==> src/rtl/packet_framer.sv <==
// Packet framer: registers upstream beats toward a packet FIFO and rolls back any
// packet that carries an error, runs past MAXLEN, or closes shorter than MINLEN.
module packet_framer #(
    parameter int WIDTH  = 8,
    parameter int MAXLEN = 1024,
    parameter int MINLEN = 1,
    parameter int LBITS  = 12
) (
    input  logic             clock,
    input  logic             reset,
    input  logic             s_tvalid,
    output logic             s_tready,
    input  logic             s_tlast,
    input  logic             s_terror,
    input  logic [WIDTH-1:0] s_tdata,
    output logic             valid_o,
    input  logic             ready_i,
    output logic             last_o,
    output logic             drop_o,
    output logic [WIDTH-1:0] data_o,
    output logic [15:0]      count_ok_o,
    output logic [15:0]      count_drop_o,
    output logic [1:0]       state_o
);

    // Handshake: a beat moves upstream on s_tvalid && s_tready and downstream on
    // valid_o && ready_i; data_o/last_o never change while valid_o && !ready_i.
    typedef enum logic [1:0] {
        ST_IDLE    = 2'd0,
        ST_BODY    = 2'd1,
        ST_DROP    = 2'd2,
        ST_DISCARD = 2'd3
    } state_t;

    state_t             r_state;
    state_t             w_state_next;
    logic [LBITS-1:0]   r_count;
    logic [LBITS-1:0]   w_beat_cnt;
    logic               r_valid;
    logic               r_last;
    logic [WIDTH-1:0]   r_data;
    logic               r_drop_last;
    logic [15:0]        r_count_ok;
    logic [15:0]        r_count_drop;
    logic               w_accept;
    logic               w_open;
    logic               w_offend;
    logic               w_fwd;
    logic               w_push_out;
    logic               w_drop;
    logic               w_tready;

    assign w_accept   = s_tvalid && w_tready;
    assign w_open     = (r_state == ST_IDLE) || (r_state == ST_BODY);
    assign w_beat_cnt = r_count + 1'b1;
    assign w_offend   = s_terror
                     || (w_beat_cnt > LBITS'(MAXLEN))
                     || (s_tlast && (w_beat_cnt < LBITS'(MINLEN)));
    assign w_fwd      = w_open && w_accept && !w_offend;
    assign w_push_out = r_valid && ready_i;

    always_ff @(posedge clock) begin
        if (reset) begin
            r_state <= ST_IDLE;
        end else begin
            r_state <= w_state_next;
        end
    end

    always_comb begin
        w_state_next = r_state;
        case (r_state)
            ST_IDLE, ST_BODY: begin
                if (w_accept) begin
                    if (w_offend)     w_state_next = ST_DROP;
                    else if (s_tlast) w_state_next = ST_IDLE;
                    else              w_state_next = ST_BODY;
                end
            end
            // Rollback waits until earlier beats of the packet have left the output stage.
            ST_DROP: begin
                if (!r_valid) w_state_next = r_drop_last ? ST_IDLE : ST_DISCARD;
            end
            ST_DISCARD: begin
                if (w_accept && s_tlast) w_state_next = ST_IDLE;
            end
            default: w_state_next = ST_IDLE;
        endcase
    end

    always_comb begin
        w_tready = 1'b0;
        w_drop   = 1'b0;
        case (r_state)
            ST_IDLE, ST_BODY: w_tready = !r_valid || ready_i;
            ST_DISCARD:       w_tready = 1'b1;
            ST_DROP:          w_drop   = !r_valid && !reset;
            default:          w_tready = 1'b0;
        endcase
    end

    always_ff @(posedge clock) begin
        if (reset) begin
            r_valid      <= 1'b0;
            r_last       <= 1'b0;
            r_data       <= '0;
            r_count      <= '0;
            r_drop_last  <= 1'b0;
            r_count_ok   <= '0;
            r_count_drop <= '0;
        end else begin
            if (w_fwd) begin
                r_valid <= 1'b1;
                r_data  <= s_tdata;
                r_last  <= s_tlast;
            end else if (w_push_out) begin
                r_valid <= 1'b0;
            end
            if (w_open && w_accept && w_offend) r_drop_last <= s_tlast;
            if (w_state_next == ST_IDLE) begin
                r_count <= '0;
            end else if (w_open && w_accept) begin
                r_count <= w_beat_cnt;
            end
            if (w_push_out && r_last && (r_count_ok != 16'hFFFF)) r_count_ok <= r_count_ok + 16'd1;
            if (w_drop && (r_count_drop != 16'hFFFF)) r_count_drop <= r_count_drop + 16'd1;
        end
    end

    assign s_tready     = w_tready;
    assign valid_o      = r_valid;
    assign last_o       = r_last;
    assign data_o       = r_data;
    assign drop_o       = w_drop;
    assign count_ok_o   = r_count_ok;
    assign count_drop_o = r_count_drop;
    assign state_o      = r_state;

endmodule

==> config.mk <==
export PLATFORM = ihp-sg13g2
export DESIGN_NAME = packet_framer
export DESIGN_NICKNAME = d
export VERILOG_FILES = /design/src/rtl/packet_framer.sv
export SDC_FILE = /design/constraint.sdc
export NUM_CORES = 1
export LEC_CHECK = 0
export BUFFER_PORTS_ARGS = -buffer_cell sg13g2_buf_2
export CORE_MARGIN = 20
export CORE_UTILIZATION = 45
export CTS_CLUSTER_DIAMETER = 200
export DETAILED_ROUTE_END_ITERATION = 16
export PLACE_DENSITY = 0.79
export SLEW_MARGIN = 20
export SYNTH_ARGS = -nofsm -noshare
export SYNTH_HDL_FRONTEND = slang
export SYNTH_SLANG_ARGS = --single-unit
==> constraint.sdc <==
create_clock -name clock -period 1.6 [get_ports clock]
set_clock_uncertainty 0.15 [all_clocks]
set_input_delay 0.08 -clock clock [delete_from_list [all_inputs] [get_ports clock]]
set_output_delay 0.08 -clock clock [all_outputs]
set_load 0.02 [all_outputs]
# [Word-level counts from Yosys, hierarchy flattened]
# Cells that the tools add are included.
[totals] ff_bits=57 out_inout_bits=46
[classes] n_eq_ne=5 n_reduce_logical=23 mux=11 order_cmp=2 add_sub_neg=3
[ops] operator="16-bit by 1-bit adder with 16-bit output (second input constant)" n=2
[ops] operator="16-bit != test (second input constant)" n=2
[ops] operator="12-bit by 1-bit adder with 12-bit output (second input constant)" n=1
[ops] operator="12-bit by 11-bit > comparator with 1-bit output (second input constant)" n=1
[ops] operator="12-bit by 1-bit less-than comparator with 1-bit output (second input constant)" n=1
[ops] operator="1-bit logical AND" n=11
[ops] operator="2-bit 2-to-1 mux" n=5
[ops] operator="2-bit case mux with 3 select lines" n=1
[ops] operator="2-bit equality test (second input constant)" n=2
[ops] operator="2-bit zero test" n=2
[ops] operator="1-bit logical OR" n=4
[ops] operator="1-bit 2-to-1 mux" n=4
[ops] operator="2-bit OR reduction" n=2
[ops] operator="1-bit zero test" n=3
[ops] operator="2-bit by 1-bit equality test with 1-bit output (second input constant)" n=1
[ops] operator="1-bit case mux with 2 select lines" n=1
[ops] operator="2-bit nonzero test" n=1

# [Logic depth before layout (Yosys ltp)]
# Gate-level depths: netlist of the first run.
[depth] word_depth=9 mapped_depth=6 ltp_nobuf=5

# [Worst setup path after synthesis of the first run]
# No wires, ideal clock.
[synth_timing] path_kind="register to register" start="reg r_count_drop[0], in the netlist count_drop_o[0]" end="reg r_count_drop[14], in the netlist count_drop_o[14]" arrival_time_ns=1.174 path_stages_with_launch=6 n_path_buf=0 t_required_ns=1.332 setup_ns=0.118 setup_slack_ns=0.158 path_cell_list="dfrbpq_1 nand4_1 nor4_2 and2_1 nand3_1 mux2_1"
[synth_via] elab_chain_cells=2
[synth_lines] element="start: declaration" line="44" source="logic [15:0] r_count_drop;"
[synth_lines] element="start signal: assignment" line="126" source="if (w_drop && (r_count_drop != 16'hFFFF)) r_count_drop <= r_count_drop + 16'd1;"
[synth_lines] element="parallel branches: the longest is 2 deep, another holds 16-bit by 1-bit adder with 16-bit output"
# Several ways; the timed one is not identified.
# A chain may end at the register's enable or synchronous reset.

# [Worst setup path after layout of the first run]
[layout_timing] start="reg r_state[1], in the netlist state_o[1]" end="reg r_data[2], in the netlist data_o[2]"
[layout_via] elab_chain_cells=6
[layout_lines] element="start: declaration" line="35" source="state_t r_state;"
[layout_lines] element="start signal: assignment" line="66" source="r_state <= w_state_next;"
[layout_lines] element="2-bit by 1-bit equality test with 1-bit output / 2-bit zero test (equally long branches)" line="54, 94"
[layout_lines] element="2-bit OR reduction" line="94" source="case (r_state)"
[layout_lines] element="1-bit case mux with 2 select lines" line="94"
[layout_lines] element="1-bit logical AND" line="53" source="assign w_accept = s_tvalid && w_tready;"
[layout_lines] element="1-bit logical AND * (2 in a row)" line="59" source="assign w_fwd = w_open && w_accept && !w_offend;"
[layout_lines] element="end signal: assignment" line="114" source="r_data <= s_tdata;"
[layout_lines] element="end: declaration" line="41" source="logic [WIDTH-1:0] r_data;"
# Every way passes the cells marked *; elsewhere a longest branch is shown, timed or not.

==> metrics.md, run 1 <==
| Metric | Value |
|---|---|
| Register share of total power | `59.3%` |
| H-tree levels | `4` |
| Final setup fails | `0` |
| Worst-Margin Slew | `about 0.35 ns` |
| Post-CTS sizing | `0` |
| Latest clock arrival within the worst-skew pair | `0.33 ns` |
| Critical path launch point type | `flip-flop` |
| Commonest cells after routing, fill and taps aside | `buf_2 (64), dfrbpq_1 (57), tiehi (57)` |
| CP max FO | `8` |
| Internal power | `between 2 and 3 mW` |
| I/O pins | `60` |
| Total track usage | `around 6.5%` |
| RSZ-0062 raised after global routing | `no` |
| Clk sink count | `57` |
| Final count of hold timing violations | `0` |
| Largest net degree at the start of global routing | `17` |
| Post-Syn Area | `roughly 5200 sq um` |
| Routability congestion estimate | `around 0.55` |
| Worst ir drop on vdd | `between 7000 and 8000 uV` |
| Gate power share | `5.1%` |
| CP endpoint kind | `flip-flop` |
| Worst path cell trace | `nand2b_1 -> nor2_1 -> buf_1 -> buf_1 -> nand3_1 -> a21oi_1` |
| Max-cap viol count | `0` |
| First-pass GRT wire length | `15900 microns` |
| Switching Share | `16.2%` |
| Initial antenna violation count | `0` |
| Share of layout cells above drive strength 1 | `between 15 and 20%` |
| Status | `finished with violations` |
| Crit path required time | `1.64 ns` |
| Synth Register Bits | `57` |
| Tap Count | `0` |
| Vias per cell | `5.46` |
| Initial Util | `between 40% and 50%` |
| Reg2reg setup slack | `between 0.1 and 0.15 ns` |
| CP peak stage delay | `approximately 0.23 ns` |
| Crit Path Class | `reg -> reg` |
| Yosys warnings | `1` |
| Total negative slack | `0 ns` |
| Die Area | `21900 sq um` |
| Max-fanout violation count | `1` |
| Root Driver | `buf_4` |
| Drt drc | `0` |
| Filler cell count | `568` |
| Bufs on Longest Clock Path | `2` |
| Std cell rows | `27` |
| Netlist cell types | `29` |
| Area delta synth->final | `31.6%` |
| Pleak | `about 290 nW` |
| Fmax | `0.687 GHz` |
| # diodes | `0` |
| Crit path DAT | `roughly 1.5 ns` |
| Commonest non-fill, non-tap cell in the layout | `buf_2` |
| Violated checks | `max-fanout violations` |
| Routed Antenna Nets | `0` |
| CP max-delay cell | `dfrbpq_1` |
| TritonCTS clock tree | `done` |
| Gate Count Post-Synth | `approximately 310` |
| Final period utilization | `between 90% and 100%` |
| Die Y | `148 microns` |
| Worst hold-check path type | `in -> reg` |
| Die span in x | `roughly 150 microns` |
| DR vias | `2582` |
| Fin. max-slew vios | `0` |
| Port bufs | `roughly 60` |
| Clock transition at path regs | `0.03 ns` |
| DR iter-0 viols | `roughly 190` |
| Core box area | `~11000 sq um` |
| Nets | `about 480` |
| Hold slack final | `~0.14 ns` |
| Slew HR | `between 80% and 90%` |
| Sw power | `0.537 mW` |
| Clock share of power | `around 36%` |
| Syn avg cell area | `~17 sq um` |
| Seq/Total Area, Yosys | `53.2%` |
| Min Tclk post-route | `approximately 1.5 ns` |
| Power per cell area | `481 nW/um^2` |
| Hpwl dp | `7780 microns` |
| Critical path's most frequent cell | `buf_1` |
| GRT overflow | `0` |
| Vias in the first global route | `approximately 2600` |
| Total Routed Length | `about 10000 microns` |
| Routed len/inst | `~22 microns` |
| CTS Buf Count | `17` |
| Drt pass-1 iters | `4` |
final cells by class:
type                       count  area (sq um)  share of cell area [%]
clock buffer                  17           392                    5.68
clock inverter                 7          38.1                   0.552
inverter                       9          49.0                   0.710
multi-input combinational    234          2320                    33.6
sequential                    57          2790                    40.4
tie                           57           414                    5.99
timing repair buffer          92           902                    13.1
critical path, delay by kind of cell, from the launching register on:
kind,cells,cell delay [ns]
compound gates,1,0.10
buf+inv,2,0.42
flops,1,0.23
simple gates,3,0.41
sequential cells by signal (all words and copies together), names as in the netlist:
name          flops
count_drop_o     16
count_ok_o       16
data_o            8
last_o            1
r_count          12
r_drop_last       1
state_o           2
valid_o           1
stage by stage:
| stage | power (mW) | utilization (%) | instance area, sq um | instances | setup slack, ns |
|---|---|---|---|---|---|
| global route | 3.43 | 62.9 | 6900 | 473 | 0.000810 |
| finish | 3.32 | 62.9 | 6900 | 473 | 0.145 |
| global placement | 2.13 | 56.9 | 6240 | 434 | 0.114 |
| floorplan | 2.08 | - | 5650 | 368 | 0.158 |
| detailed placement | 2.13 | 56.9 | 6240 | 434 | 0.0744 |
| CTS | 3.35 | 62.7 | 6890 | 471 | 0.0582 |
cell usage after synthesis:
master / number / share of area (%)
xor2_1: 18 / 5.0
nor2_1: 39 / 5.4
buf_2: 1 / 0.17
mux2_1: 2 / 0.69
buf_1: 10 / 1.4
o21ai_1: 23 / 4.0
nor3_2: 1 / 0.31
nor3_1: 9 / 1.6
or4_1: 2 / 0.55
and4_1: 1 / 0.28
and2_1: 10 / 1.7
inv_1: 9 / 0.93
dfrbpq_1: 57 / 53
or2_1: 3 / 0.52
or2_2: 1 / 0.21
nor4_1: 4 / 0.83
nor2b_1: 6 / 1.0
a22oi_1: 3 / 0.62
and3_1: 6 / 1.5
nand2_1: 13 / 1.8
or3_1: 3 / 0.73
a21o_1: 3 / 0.73
nand2b_1: 5 / 0.86
xnor2_1: 9 / 2.5
nand4_1: 16 / 3.3
nand3_1: 31 / 5.4
nor4_2: 1 / 0.41
a21oi_1: 25 / 4.3
tiehi: 1 / 0.14
power by group through the flow:
stage          Combinational [mW]  Clock [mW]  Sequential, mW
2_1_floorplan              0.0786           0            2.00
3_3_place_gp                0.142           0            1.99
3_5_place_dp                0.146           0            1.99
4_1_cts                     0.166        1.21            1.97
5_1_grt                     0.187        1.28            1.97
6_report                    0.169        1.18            1.97
metal layers:
metal	routed length, microns	track usage, %	part of all wire, %	up-vias
Metal5	3	0	0.029	-
Metal2	5810	18.0	57	1126
Metal4	270	0	2.6	2
Metal1	-	-	-	1403
Metal3	4150	9.25	41	51
cell families (layout without fill, tap and decap cells):
kind of cell / after synthesis / after routing / synth area share [%]
mux: 2 / 2 / 0.692
xor+xnor: 27 / 27 / 7.47
compound gates: 54 / 54 / 9.65
flops: 57 / 57 / 53.2
buf+inv: 20 / 125 / 2.49
simple gates: 151 / 151 / 26.3
other cells: 1 / 57 / 0.138
final timing paths:
path | start | endpoint | depth (start not counted)
setup reg to reg | state_o[1] | data_o[2] | 6
hold / removal | reset | count_drop_o[11] | 3
setup / recovery | state_o[1] | data_o[2] | 6
hold reg to reg | count_ok_o[7] | count_ok_o[7] | 2
what timing repair did:
item,4_1_cts,5_1_grt
setup endpoints to repair,0,8
hold buffers,13,0
setup buffers,0,2
hold endpoints to repair,24,0
Power figures use the tool's default switching activity.
==> run 2: changes to the inputs <==
Settings changed: BUFFER_PORTS_ARGS -buffer_cell sg13g2_buf_2 to -buffer_cell sg13g2_buf_1, CELL_PAD_IN_SITES_DETAIL_PLACEMENT set to 1, CELL_PAD_IN_SITES_GLOBAL_PLACEMENT set to 1, CTS_BUF_LIST set to sg13g2_buf_8, PLACE_DENSITY 0.79 to 0.94.
==> run 2 against run 1 <==
- the run still ends with max-fanout violations unresolved
- count of clock-buffer cells in the layout did not move
- critical path depth decreased by 1
- combinational power is essentially flat
- global-route usage increased by 1.2 points
- sequential power is essentially flat
- largest cell class unchanged
- largest power group unchanged
==> metrics.md, run 2 (synthesized netlist as in run 1, its figures left out) <==
| Metric | Value |
|---|---|
| Worst ir drop on vdd | `4110 uV (-48%)` |
| Fin. max-slew vios | `0 (unchanged)` |
| DR vias | `2670 (+3.4%)` |
| RSZ-0062 raised after global routing | `no` |
| Placed Instances | `437 (+0.69%)` |
| Max-cap viol count | `0 (unchanged)` |
| # diodes | `0 (unchanged)` |
| TritonCTS clock tree | `done` |
| Root Driver | `buf_8` |
| Largest net degree at the start of global routing | `17 (unchanged)` |
| Crit path required time | `1.55 ns (-0.09 ns)` |
| Post-route insts no fill | `471 (-0.42%)` |
| Hold_sp | `ready_i` |
| Status | `finished with violations` |
| Initial Util | `47.8% (unchanged)` |
| Routed Antenna Nets | `0 (unchanged)` |
| Pleak | `242 nW (-16%)` |
| CP endpoint kind | `flip-flop` |
| Metal3 WL | `4480 microns (+7.8%)` |
| Total Routed Length | `12200 microns (+19%)` |
| Routability congestion estimate | `0.543 (-2.0%)` |
| GRT overflow | `0 (unchanged)` |
| CP max FO | `8 (unchanged)` |
| Hpwl dp | `9080 microns (+17%)` |
| Critical path launch point type | `flip-flop` |
| Port bufs | `59 (unchanged)` |
| Die span in x | `148 microns (unchanged)` |
| Area delta synth->final | `29.4%` |
| Worst hold-check path type | `in -> reg` |
| Share of layout cells above drive strength 1 | `5.94% (-12 points)` |
| Drt drc | `0 (unchanged)` |
| First-pass GRT wire length | `18800 microns (+18%)` |
| Power per cell area | `494 nW/um^2 (+2.6%)` |
| Std cell rows | `27 (unchanged)` |
| Crit Path Class | `reg -> reg` |
| Fmax | `0.667 GHz (-2.9%)` |
| Worst reg2reg path startpoint | `count_drop_o[2]` |
| Min Tclk post-route | `1.50 ns (+0.0440 ns)` |
| Drt pass-1 iters | `4 (unchanged)` |
| Routed len/inst | `25.9 microns (+20%)` |
| Commonest non-fill, non-tap cell in the layout | `buf_1` |
| Crit path DAT | `1.45 ns (-0.05 ns)` |
| Latest clock arrival within the worst-skew pair | `0.22 ns (-0.11 ns)` |
| Clock transition at path regs | `0.03 ns (about the same)` |
| Worst setup startpoint | `count_drop_o[2]` |
| Initial antenna violation count | `0 (unchanged)` |
| Slew HR | `83.8% (-2.2 points)` |
| Nets | `480 (-0.41%)` |
| I/O pins | `60 (unchanged)` |
| Final period utilization | `93.7% (+2.7 points)` |
| Worst-Margin Slew | `0.407 ns (+0.0564 ns)` |
| Wire length on Metal2 | `7320 microns (+26%)` |
| Tap Count | `0 (unchanged)` |
| Violated checks | `max-fanout violations` |
| Core box area | `11000 sq um (unchanged)` |
| Total track usage | `7.77% (+1.2 points)` |
| Clk sink count | `57 (unchanged)` |
| Vias per cell | `5.67 (+3.8%)` |
| DR iter-0 viols | `175 (-5.4%)` |
| Final setup fails | `0 (unchanged)` |
| H-tree levels | `4 (unchanged)` |
| Final count of hold timing violations | `0 (unchanged)` |
| Die Y | `148 microns (unchanged)` |
| Total negative slack | `0 ns (unchanged)` |
| CTS Buf Count | `17 (unchanged)` |
| Wire length on Metal4 | `386 microns (+43%)` |
| Commonest cells after routing, fill and taps aside | `buf_1 (77), dfrbpq_1 (57), tiehi (57)` |
| Bufs on Longest Clock Path | `2 (unchanged)` |
| Vias in the first global route | `2782 (+8.1%)` |
| Max-fanout violation count | `1 (unchanged)` |
| Die Area | `21900 sq um (unchanged)` |
run 2: cell count changes in the layout (fill, tap and decap cells not counted), sizes merged:
cell	before	now
buf	96	98
dlygate4sd3	13	9
run 2: critical path, cell delays in order, from the launching register on:
cell and delay (ns):
dfrbpq_1 0.23, nand4_1 0.20, nor4_2 0.34, and2_1 0.20
nand3_1 0.11, mux2_1 0.15
run 2: final cells by class:
| class | count | area [sq um] |
|---|---|---|
| Tie cell | 57 | 414 |
| Multi-Input combinational cell | 234 | 2350 |
| Fill cell | 743 | 4180 |
| Sequential cell | 57 | 2790 |
| Clock buffer | 17 | 401 |
| Inverter | 9 | 49.0 |
| Timing Repair Buffer | 90 | 748 |
| Clock inverter | 7 | 38.1 |
run 2: metal layers:
metal   share of wire (%)  vias up  global-route usage, %
Metal4                3.2        0                 0.0639
Metal1                  -     1401                      -
Metal3                 37       73                   10.3
Metal5                  0        -                      0
Metal2                 60     1196                   22.3
run 2: worst paths after layout:
path | to | slack, ns | cells after the start
worst min register to register | count_ok_o[7] | 0.15 | 2
worst max register to register | count_drop_o[14] | 0.10 | 5
worst min-delay path | valid_o | 0.04 | 4
worst max-delay path | count_drop_o[14] | 0.10 | 5
run 2: metrics by stage:
| step | setup WS, ns | power [mW] | util [%] | hold WS, ns | instance area (sq um) |
|---|---|---|---|---|---|
| final | 0.101 | 3.35 | 61.9 | 0.0429 | 6790 |
| after global routing | 0.00875 | 3.46 | 61.9 | 0.0465 | 6790 |
| after CTS | 0.0511 | 3.37 | 61.5 | 0.0589 | 6750 |
| after detailed placement | 0.118 | 2.13 | 56.1 | 0.106 | 6160 |
| after global placement | 0.175 | 2.12 | 56.1 | 0.101 | 6160 |
| after floorplan | 0.158 | 2.08 | - | 0.0393 | 5650 |
run 2: power by group:
group | internal, mW | switching [mW]
clock | 0.783 | 0.428
sequential | 1.96 | 0.0145
combinational | 0.0553 | 0.112
total | 2.80 | 0.554
run 2: repair_timing:
| item | CTS | global route |
|---|---|---|
| resized for setup | 0 | 6 |
| hold endpoints to repair | 9 | 0 |
| hold buffers | 9 | 0 |
| setup buffers | 0 | 1 |
| setup endpoints to repair | 0 | 19 |
==> run 3: changes to the inputs <==
Settings changed: REMOVE_ABC_BUFFERS set to 1.
==> run 3 against run 2 <==
- the run still ends with max-fanout violations unresolved
- critical path depth is 1 higher
- critical endpoint is now data_o[2]
- largest power group unchanged
- setup slack worse by 0.050 ns
- global-route usage is 0.29 points higher
- critical path type unchanged
- cell area is 0.21% lower
- sequential share of layout area is 0.088 points higher
==> metrics.md, run 3 (synthesized netlist as in run 1, its figures left out) <==
| Metric | Value |
|---|---|
| Final count of hold timing violations | `0 (unchanged)` |
| Worst setup margin | `0.0511 ns (-0.0496 ns)` |
| Total Routed Length | `13200 microns (+8.4%)` |
| CP max-delay cell | `nor4_1` |
| Reg2reg setup slack | `0.05 ns (-0.05 ns)` |
| RSZ-0062 raised after global routing | `yes` |
| I/O pins | `60 (unchanged)` |
| DR vias | `2822 (+5.7%)` |
| Clk sink count | `57 (unchanged)` |
| Port bufs | `59 (unchanged)` |
| Metal3 WL | `5070 microns (+13%)` |
| Commonest non-fill, non-tap cell in the layout | `buf_1` |
| # diodes | `0 (unchanged)` |
| Share of layout cells above drive strength 1 | `5.08% (-0.86 points)` |
| GRT overflow | `0 (unchanged)` |
| Multi-input logic area | `2320 sq um (-1.3%)` |
| Hold EP | `count_drop_o[6]` |
| Max-fanout violation count | `1 (unchanged)` |
| Slew HR | `83.1% (-0.64 points)` |
| Vias per cell | `5.98 (+5.5%)` |
| CP max FO | `8 (unchanged)` |
| Worst hold-check path type | `in -> reg` |
| Status | `finished with violations` |
| Violated checks | `max-fanout violations` |
| Highest metal used | `Metal4` |
| Hpwl dp | `9250 microns (+1.9%)` |
| Place WS | `0.0778 ns (-0.0402 ns)` |
| Fin. max-slew vios | `0 (unchanged)` |
| Total track usage | `8.06% (+0.29 points)` |
| Std cell rows | `27 (unchanged)` |
| Final period utilization | `96.8% (+3.1 points)` |
| Commonest cells after routing, fill and taps aside | `buf_1 (78), dfrbpq_1 (57), tiehi (57)` |
| Die Y | `148 microns (unchanged)` |
| Fin util | `61.7% (-0.13 points)` |
| Reg2Reg Depth | `6 (+1)` |
| Worst path cell trace | `nand3_1 -> nor4_1 -> a21o_1 -> buf_2 -> nand3_1 -> a21oi_1` |
| Worst-Margin Slew | `0.423 ns (+0.0160 ns)` |
| Crit path DAT | `1.49 ns (+0.04 ns)` |
| Crit path required time | `1.54 ns (about the same)` |
| Wire length on Metal2 | `7480 microns (+2.2%)` |
| Root Driver | `buf_8` |
| Drt pass-1 iters | `4 (unchanged)` |
| Clock transition at path regs | `0.03 ns (about the same)` |
| TritonCTS clock tree | `done` |
| Final setup fails | `0 (unchanged)` |
| Vias in the first global route | `2864 (+2.9%)` |
| Nets | `481 (+0.21%)` |
| Power per cell area | `495 nW/um^2 (+0.16%)` |
| CP endpoint kind | `flip-flop` |
| Critical path launch point type | `flip-flop` |
| Crit Path Class | `reg -> reg` |
| Min Tclk post-route | `1.55 ns (+0.0496 ns)` |
| Placed Instances | `437 (unchanged)` |
| Filler cell count | `716 (-3.6%)` |
| Hold depth | `3 (-1)` |
| Bufs on Longest Clock Path | `2 (unchanged)` |
| Worst r2r dst | `data_o[2]` |
| Tap Count | `0 (unchanged)` |
| Largest net degree at the start of global routing | `17 (unchanged)` |
| H-tree levels | `4 (unchanged)` |
| FF/Latch Area | `2790 sq um (unchanged)` |
| Hold_sp | `reset` |
| Wire length on Metal4 | `652 microns (+69%)` |
| Pleak | `250 nW (+3.0%)` |
| Post-route insts no fill | `472 (+0.21%)` |
| Area delta synth->final | `29.1%` |
| Worst ir drop on vdd | `3760 uV (-8.4%)` |
| Die Area | `21900 sq um (unchanged)` |
| DR iter-0 viols | `221 (+26%)` |
| CTS Buf Count | `17 (unchanged)` |
| Drt drc | `0 (unchanged)` |
| Initial Util | `47.8% (unchanged)` |
| Routed len/inst | `28.0 microns (+8.1%)` |
| Routed Antenna Nets | `0 (unchanged)` |
| Routability congestion estimate | `0.562 (+3.6%)` |
| Initial antenna violation count | `0 (unchanged)` |
| Worst reg2reg path startpoint | `r_count[0]` |
| Latest clock arrival within the worst-skew pair | `0.22 ns (about the same)` |
| CP peak stage delay | `0.24 ns (-0.10 ns)` |
| First-pass GRT wire length | `19500 microns (+4.1%)` |
| Die span in x | `148 microns (unchanged)` |
| Max-cap viol count | `0 (unchanged)` |
| Critical path's most frequent cell | `nand3_1` |
| Core box area | `11000 sq um (unchanged)` |
| Fmax | `0.646 GHz (-3.2%)` |
==> run 3: power breakdown <==
part	switching (mW)	total (mW)	internal [mW]
Sequential	0.0139	1.97	1.96
Clock	0.427	1.21	0.783
Combinational	0.114	0.167	0.0531
Total	0.555	3.35	2.80
==> run 3: metrics by stage <==
step                      TNS (ns)  hold slack, ns  total power [mW]  cell area (sq um)
final                            0          0.0191              3.35               6770
after global routing        -0.419          0.0345              3.45               6770
after CTS                        0          0.0107              3.35               6740
after detailed placement         0           0.109              2.13               6150
after global placement           0           0.102              2.12               6150
after floorplan                  0         -0.0173              2.06               5570
==> run 3: how the worst max path moves through the flow <==
stage / depth (start not counted) / end / startpoint / slack (ns)
finish: 6 / data_o[2] / r_count[0] / 0.05
global placement: 5 / count_ok_o[0] / count_ok_o[1] / 0.16
global route: 5 / count_ok_o[10] / count_ok_o[1] / -0.08
detailed placement: 5 / count_ok_o[10] / count_ok_o[1] / 0.08
floorplan: 5 / r_count[0] / state_o[1] / 0.13
CTS: 5 / count_ok_o[10] / count_ok_o[1] / 0.05
==> run 3: per-layer routing <==
layer	vias to the layer above	global-route usage, %
Metal5	-	0
Metal4	0	0.277
Metal3	97	10.9
Metal2	1317	22.6
Metal1	1408	-
==> run 3: area by class of cell <==
class | instances | area share, %
multi-input combinational | 234 | 34.2
tie | 57 | 6.11
timing repair buffer | 91 | 11.3
clock buffer | 17 | 5.92
inverter | 9 | 0.723
clock inverter | 7 | 0.562
sequential | 57 | 41.2
==> run 3: what timing repair did <==
action / 4_1_cts / 5_1_grt
hold buffers: 9 / 0
setup endpoints to repair: 0 / 15
resized for setup: 0 / 1
hold endpoints to repair: 9 / 0
setup buffers: 0 / 2
==> run 3: worst max-delay path, delay by kind of cell (launching register included) <==
family / cells / cell delay (ns)
flip-flops: 1 / 0.21
AO/OA/AOI/OAI: 2 / 0.34
AND/OR/NAND/NOR: 3 / 0.56
buffers and inverters: 1 / 0.16
